`src/rtl/wb_pkg.sv`:
```
// Shared types and constants for the register-file write-back initiator.
// The FSM encoding stays as plain localparams so legacy blocks can decode it.
package wb_pkg;

    localparam int REG_AW   = 5;
    localparam int DATA_W   = 32;
    localparam int NUM_REGS = 1 << REG_AW;

    typedef struct packed {
        logic [REG_AW-1:0] rd;
        logic [DATA_W-1:0] data;
    } wb_entry_t;

    typedef logic [1:0] wb_state_t;

    localparam wb_state_t ST_IDLE    = 2'd0;
    localparam wb_state_t ST_WRITE   = 2'd1;
    localparam wb_state_t ST_RELEASE = 2'd2;

    function automatic logic [NUM_REGS-1:0] rd_onehot(input logic [REG_AW-1:0] rd);
        rd_onehot     = '0;
        rd_onehot[rd] = 1'b1;
    endfunction

endpackage

```
`src/rtl/wb_fifo.sv`:
```
// Circular write-back buffer: two pushes (slot 0 lands ahead of slot 1), one pop.
// Publishes count plus per-slot valid/rd so the owner can build a pending mask.
module wb_fifo
    import wb_pkg::*;
#(
    parameter int DEPTH = 4,
    localparam int PTR_W = $clog2(DEPTH),
    localparam int CW    = $clog2(DEPTH + 1)
) (
    input  logic                          clk,
    input  logic                          rst,
    input  logic                          push0_en,
    input  wb_entry_t                     push0_entry,
    input  logic                          push1_en,
    input  wb_entry_t                     push1_entry,
    input  logic                          pop_en,
    output wb_entry_t                     head,
    output logic [CW-1:0]                 count,
    output logic [DEPTH-1:0]              entry_valid,
    output logic [DEPTH-1:0][REG_AW-1:0]  entry_rd
);

    wb_entry_t             mem_q [DEPTH];
    wb_entry_t             mem_d [DEPTH];
    logic [PTR_W-1:0]      wr_ptr_q, wr_ptr_d;
    logic [PTR_W-1:0]      rd_ptr_q, rd_ptr_d;
    logic [CW-1:0]         count_q, count_d;
    logic [PTR_W-1:0]      push1_idx;
    logic [DEPTH-1:0][PTR_W-1:0] slot_offs;

    // NOTE: every signal assigned in always_comb gets a default first, so no path can infer a latch.
    always_comb begin
        mem_d     = mem_q;
        push1_idx = wr_ptr_q + (push0_en ? PTR_W'(1) : PTR_W'(0));
        if (push0_en) mem_d[wr_ptr_q] = push0_entry;
        if (push1_en) mem_d[push1_idx] = push1_entry;
        wr_ptr_d = wr_ptr_q + PTR_W'(push0_en) + PTR_W'(push1_en);
        rd_ptr_d = rd_ptr_q + PTR_W'(pop_en);
        count_d  = count_q + CW'(push0_en) + CW'(push1_en) - CW'(pop_en);
    end

    // NOTE: storage is not reset; whether a slot holds live data is decided by count and the pointers.
    always_ff @(posedge clk) begin
        mem_q <= mem_d;
    end

    // NOTE: sequential state uses non-blocking assignments so every flop samples pre-edge values.
    always_ff @(posedge clk) begin
        if (rst) begin
            wr_ptr_q <= '0;
            rd_ptr_q <= '0;
            count_q  <= '0;
        end else begin
            wr_ptr_q <= wr_ptr_d;
            rd_ptr_q <= rd_ptr_d;
            count_q  <= count_d;
        end
    end

    // A slot is live when its distance from the read pointer is below count.
    always_comb begin
        entry_valid = '0;
        entry_rd    = '0;
        slot_offs   = '0;
        for (int i = 0; i < DEPTH; i++) begin
            slot_offs[i]   = PTR_W'(i) - rd_ptr_q;
            entry_valid[i] = CW'(slot_offs[i]) < count_q;
            entry_rd[i]    = mem_q[i].rd;
        end
    end

    assign head  = mem_q[rd_ptr_q];
    assign count = count_q;

endmodule

```
`src/rtl/wb_write_initiator.sv`:
```
// Write-back initiator: buffers ALU/load results and drives the register-file
// write port one entry at a time, holding each write until the file acknowledges.
module wb_write_initiator
    import wb_pkg::*;
#(
    parameter int DEPTH   = 4,
    parameter int TIMEOUT = 8,
    parameter int CNT_W   = 16
) (
    input  logic                 clk,
    input  logic                 rst,
    input  logic                 alu_valid,
    input  logic [REG_AW-1:0]    alu_rd,
    input  logic [DATA_W-1:0]    alu_data,
    output logic                 alu_ready,
    input  logic                 mem_valid,
    input  logic [REG_AW-1:0]    mem_rd,
    input  logic [DATA_W-1:0]    mem_data,
    output logic                 mem_ready,
    output logic [REG_AW-1:0]    rf_rd,
    output logic [DATA_W-1:0]    rf_data,
    output logic                 rf_write,
    input  logic                 rf_write_finish,
    output logic [NUM_REGS-1:0]  pending_mask,
    output logic                 busy,
    output logic                 err_timeout,
    output logic [CNT_W-1:0]     wr_count
);

    localparam int FCW = $clog2(DEPTH + 1);
    localparam int TW  = $clog2(TIMEOUT + 1);

    wb_state_t              state_q, state_d;
    logic [TW-1:0]          timer_q, timer_d;
    logic [REG_AW-1:0]      rf_rd_q, rf_rd_d;
    logic [DATA_W-1:0]      rf_data_q, rf_data_d;
    logic                   err_q, err_d;
    logic [CNT_W-1:0]       wr_count_q, wr_count_d;

    logic                   push0, push1, pop;
    wb_entry_t              mem_entry, alu_entry, head;
    logic [FCW-1:0]         fifo_count;
    logic [DEPTH-1:0]       ent_valid;
    logic [DEPTH-1:0][REG_AW-1:0] ent_rd;

    // Ready is derived from the registered count only; a same-cycle pop does not free a slot.
    always_comb begin
        mem_ready = fifo_count < FCW'(DEPTH);
        alu_ready = ({1'b0, fifo_count} + (FCW+1)'(mem_valid)) < (FCW+1)'(DEPTH);
        push0     = mem_valid & mem_ready & (mem_rd != '0);
        push1     = alu_valid & alu_ready & (alu_rd != '0);
        mem_entry = '{rd: mem_rd, data: mem_data};
        alu_entry = '{rd: alu_rd, data: alu_data};
    end

    // Load path owns slot 0 so it is enqueued ahead of a same-cycle ALU result.
    wb_fifo #(
        .DEPTH (DEPTH)
    ) u_fifo (
        .clk         (clk),
        .rst         (rst),
        .push0_en    (push0),
        .push0_entry (mem_entry),
        .push1_en    (push1),
        .push1_entry (alu_entry),
        .pop_en      (pop),
        .head        (head),
        .count       (fifo_count),
        .entry_valid (ent_valid),
        .entry_rd    (ent_rd)
    );

    always_comb begin
        state_d    = state_q;
        timer_d    = timer_q;
        rf_rd_d    = rf_rd_q;
        rf_data_d  = rf_data_q;
        err_d      = err_q;
        wr_count_d = wr_count_q;
        pop        = 1'b0;
        case (state_q)
            ST_IDLE: begin
                if (fifo_count != '0) begin
                    pop       = 1'b1;
                    rf_rd_d   = head.rd;
                    rf_data_d = head.data;
                    state_d   = ST_WRITE;
                end
            end
            ST_WRITE: begin
                if (rf_write_finish) begin
                    wr_count_d = wr_count_q + CNT_W'(1);
                    state_d    = ST_RELEASE;
                end else if (timer_q == TW'(TIMEOUT - 1)) begin
                    err_d   = 1'b1;
                    state_d = ST_RELEASE;
                end else begin
                    timer_d = timer_q + TW'(1);
                end
            end
            // One low cycle lets the level-coupled finish drop before the next write.
            ST_RELEASE: begin
                timer_d = '0;
                state_d = ST_IDLE;
            end
            default: begin
                timer_d = '0;
                state_d = ST_IDLE;
            end
        endcase
    end

    always_ff @(posedge clk) begin
        if (rst) begin
            state_q    <= ST_IDLE;
            timer_q    <= '0;
            rf_rd_q    <= '0;
            rf_data_q  <= '0;
            err_q      <= 1'b0;
            wr_count_q <= '0;
        end else begin
            state_q    <= state_d;
            timer_q    <= timer_d;
            rf_rd_q    <= rf_rd_d;
            rf_data_q  <= rf_data_d;
            err_q      <= err_d;
            wr_count_q <= wr_count_d;
        end
    end

    // Queued slots plus the in-flight entry; r0 is never a real destination.
    always_comb begin
        pending_mask = '0;
        for (int i = 0; i < DEPTH; i++) begin
            if (ent_valid[i]) pending_mask = pending_mask | rd_onehot(ent_rd[i]);
        end
        if (state_q != ST_IDLE) pending_mask = pending_mask | rd_onehot(rf_rd_q);
        pending_mask[0] = 1'b0;
    end

    assign rf_write    = (state_q == ST_WRITE);
    assign rf_rd       = rf_rd_q;
    assign rf_data     = rf_data_q;
    assign err_timeout = err_q;
    assign wr_count    = wr_count_q;
    assign busy        = (fifo_count != '0) | (state_q != ST_IDLE);

endmodule
```
`config.mk`:
```
export PLATFORM = asap7
export DESIGN_NAME = wb_write_initiator
export DESIGN_NICKNAME = d
export VERILOG_FILES = /design/src/rtl/wb_pkg.sv /design/src/rtl/wb_fifo.sv /design/src/rtl/wb_write_initiator.sv
export SDC_FILE = /design/constraint.sdc
export NUM_CORES = 1
export LEC_CHECK = 0
export BUFFER_PORTS_ARGS = -buffer_cell BUFx4_ASAP7_75t_R
export CAP_MARGIN = 10
export CELL_PAD_IN_SITES_DETAIL_PLACEMENT = 1
export CELL_PAD_IN_SITES_GLOBAL_PLACEMENT = 2
export CORE_AREA = 1.2 1.2 31 19.3
export CORNER = TC
export CTS_BUF_LIST = BUFx8_ASAP7_75t_R BUFx16f_ASAP7_75t_R
export DETAILED_ROUTE_END_ITERATION = 10
export DIE_AREA = 0 0 32.2 20.5
export PLACE_DENSITY = 0.74
export SKIP_CTS_REPAIR_TIMING = 1
export SLEW_MARGIN = 10
export SYNTH_ARGS = -nofsm -noshare
export SYNTH_HDL_FRONTEND = slang
export SYNTH_SLANG_ARGS = --single-unit
```
`constraint.sdc`:
```
# times in ps, capacitances in fF
create_clock -name clk -period 441 [get_ports clk]
set_clock_uncertainty 10 [all_clocks]
set_input_delay 22.05 -clock clk [delete_from_list [all_inputs] [get_ports clk]]
set_output_delay 22.05 -clock clk [all_outputs]
set_load 2 [all_outputs]
```
==> flow_summary.json <==
{
  "ys_ff_latch": 215,
  "num-fill-cells": 3246,
  "rsz0062_at_grt": "false",
  "syn_nets": 1474,
  "grt_pass1_wl_mm": 7.80,
  "tightest_slew_ps": 188,
  "r2r-start": "u_fifo.count[0]",
  "hold_ws_ps": 0.159,
  "die_y_um": 20.5,
  "core_um2": 530,
  "grtUsageTotal_pct": 9.47,
  "ff2ff_path_depth": 7,
  "netlist_instances": 1392,
  "power.leakage_nw": 193,
  "antenna_cells": 0,
  "crit_fanout": 13,
  "setup-tns-final_ps": 0,
  "port_buffers": 167,
  "required_ps": 409,
  "power_density_mw_per_mm2": 17900,
  "initial_utilization_pct": 32.7,
  "clock-sinks": 215,
  "htree_num_levels": 1,
  "hold_start": "alu_rd[2]",
  "reg2reg_slack_ps": 44,
  "fin_crit_sh_pct": 97.4,
  "routed_wl_mm": 5.59,
  "hold_viol": 0,
  "synthArstFlopShare_pct": 0,
  "finish.instance_area_um2": 209,
  "setup_violations": 0,
  "place.gp.congestion": 0.577,
  "area_growth_pct": 20.5,
  "drv_slew": 0,
  "ys_top_cells_by_area": "DFFHQNx1 36%, AO222x2 8.1%, AO32x1 6.4%, NAND2x1 6.0%, INVx1 5.5%",
  "vias": 15500,
  "hold_path_depth": 4,
  "synth.distinct_cells": 39,
  "drtIter0Drc": 431,
  "avgSynthCellArea_um2": 0.125,
  "syn-cell-area_um2": 174,
  "ys_top_cells_by_count": "217 x INVx1, 215 x DFFHQNx1, 120 x NAND2x1",
  "period_needed_ps": 429,
  "endpoint_kind": "output port",
  "timing.fmax_mhz": 2330,
  "cap_violations": 0,
  "synth_top_cell_by_area": "DFFHQNx1",
  "die_w_um": 32.2,
  "grt_pass1_vias": 13200,
  "io_pins": 169,
  "drive_gt1_share_pct": 45.9,
  "cts_tree": "done",
  "gr-total-overflow": 0,
  "ir_drop_mv": 5.59,
  "synthFlopType": "DFFHQNx1",
  "total_power_mw": 3.74,
  "multiInputGateArea_um2": 91.6,
  "viasPerCell": 8.36,
  "dieArea_um2": 660,
  "cp-start-kind": "flip-flop",
  "row_count": 66,
  "numCtsBuffers": 14,
  "slew_headroom_pct": 41.2,
  "cp.arrival_ps": 397,
  "grt_start_max_net_pins": 131,
  "clk_pin_slew_ps": 20,
  "layout.nets": 1764,
  "ys_seq_area_share_pct": 36.1,
  "synth_warnings": 1,
  "crit_type": "flip-flop to output port",
  "seqCellArea_um2": 62.7,
  "dpl-instance-area_um2": 188,
  "cts.root.buffer_cell": "BUFx8",
  "wire_per_inst_um": 3.01,
  "min_to": "u_fifo.entry_rd[17]",
  "synth_top_area_share_pct": 36.1,
  "postRouteAntennaNets": 0,
  "post-dp-hpwl_mm": 3.64,
  "drc": 0,
  "hp-class": "input pin to flip-flop",
  "status": "finished clean",
  "yosysMostFrequentCell": "INVx1",
  "clk_path_buf_depth": 3,
  "reg2reg_to": "u_fifo.mem_q[42]",
  "firstDrtPassIters": 4,
  "insertion_delay_ps": 84
}
flip-flops by register name, indices dropped and copies added (netlist names):
signal           cells
rf_rd                5
u_fifo.mem_q       128
timer_q              4
u_fifo.count         3
u_fifo.rd_ptr_q      2
wr_count            16
u_fifo.wr_ptr_q      2
err_timeout          1
rf_data             32
state_q              2
u_fifo.entry_rd     20
routing by layer:
metal  GRT usage [%]  routed length [µm]
M7                 0                   0
M6                 0                   1
M5              2.01                 168
M4              3.21                 591
M3              17.1                2440
M2              23.9                2390
final cells by class:
type | instances | share of cell area (%)
Tap cell | 166 | 2.31
Multi-Input combinational cell | 843 | 43.8
Clock inverter | 5 | 0.202
Sequential cell | 215 | 30.0
Clock buffer | 18 | 2.48
Tie cell | 1 | 0.0209
Inverter | 217 | 4.54
Timing Repair Buffer | 390 | 16.6
worst max path at each step:
| stage | endpoint | slack [ps] | from | depth (start not counted) |
|---|---|---|---|---|
| 6_report | pending_mask[3] | 12 | u_fifo.rd_ptr_q[1] | 6 |
| 5_1_grt | pending_mask[3] | 3 | u_fifo.count[0] | 6 |
| 4_1_cts | pending_mask[25] | -17 | u_fifo.rd_ptr_q[1] | 6 |
| 3_5_place_dp | u_fifo.mem_q[8] | 63 | alu_rd[0] | 6 |
| 3_3_place_gp | u_fifo.mem_q[8] | 67 | alu_rd[0] | 6 |
| 2_1_floorplan | u_fifo.count[2] | 42 | u_fifo.count[0] | 11 |
cell usage in the layout, fill, tap and decap left out, types with 5 or more instances in the layout:
cell type and count:
AOI21x1 6, OA21x2 5, AO21x2 73, AND2x2 84, AND3x1 94, AO32x1 95
OR2x2 14, OA211x2 81, BUFx16f 14, NOR3x1 7, OR4x1 12, NAND2x1 120
BUFx2 191, NOR2x1 9, OR3x1 69, INVx1 216, AO222x2 80, DFFHQNx1 213
AND4x1 17, BUFx3 25, AO21x1 13, AO22x1 20, BUFx4 167, XNOR2x2 11
OR5x1 8
cells by family (layout without fill, tap and decap cells):
kind of cell	Yosys count	after routing	synth area share, %
fa+ha+maj	4	4	0.428
xor+xnor	12	12	1.11
other cells	1	1	0.0252
compound gates	384	384	28.0
buf+inv	333	630	11.1
flops	215	215	36.1
simple gates	443	443	23.2
per-stage QoR:
| stage | setup slack [ps] | util (%) | cells |
|---|---|---|---|
| finish | 11.6 | 39.4 | 1855 |
| global route | 2.52 | 39.4 | 1855 |
| CTS | -17.4 | 36.6 | 1660 |
| detailed placement | 63.4 | 35.5 | 1637 |
| global placement | 67.3 | 35.5 | 1637 |
| floorplan | 42.2 | - | 1392 |
critical path, cell delays in order (launching register included):
cell	delay [ps]
DFFHQNx2	88
INVx1	32
AO31x2	36
NOR3x1	39
AO32x1	45
OR4x1	41
BUFx4	30
power by group:
| group | switching (mW) | internal, mW | total, mW |
|---|---|---|---|
| clock network | 0.223 | 0.254 | 0.477 |
| registers | 0.192 | 1.05 | 1.24 |
| logic | 1.02 | 1.01 | 2.03 |
Power figures use the tool's default switching activity.
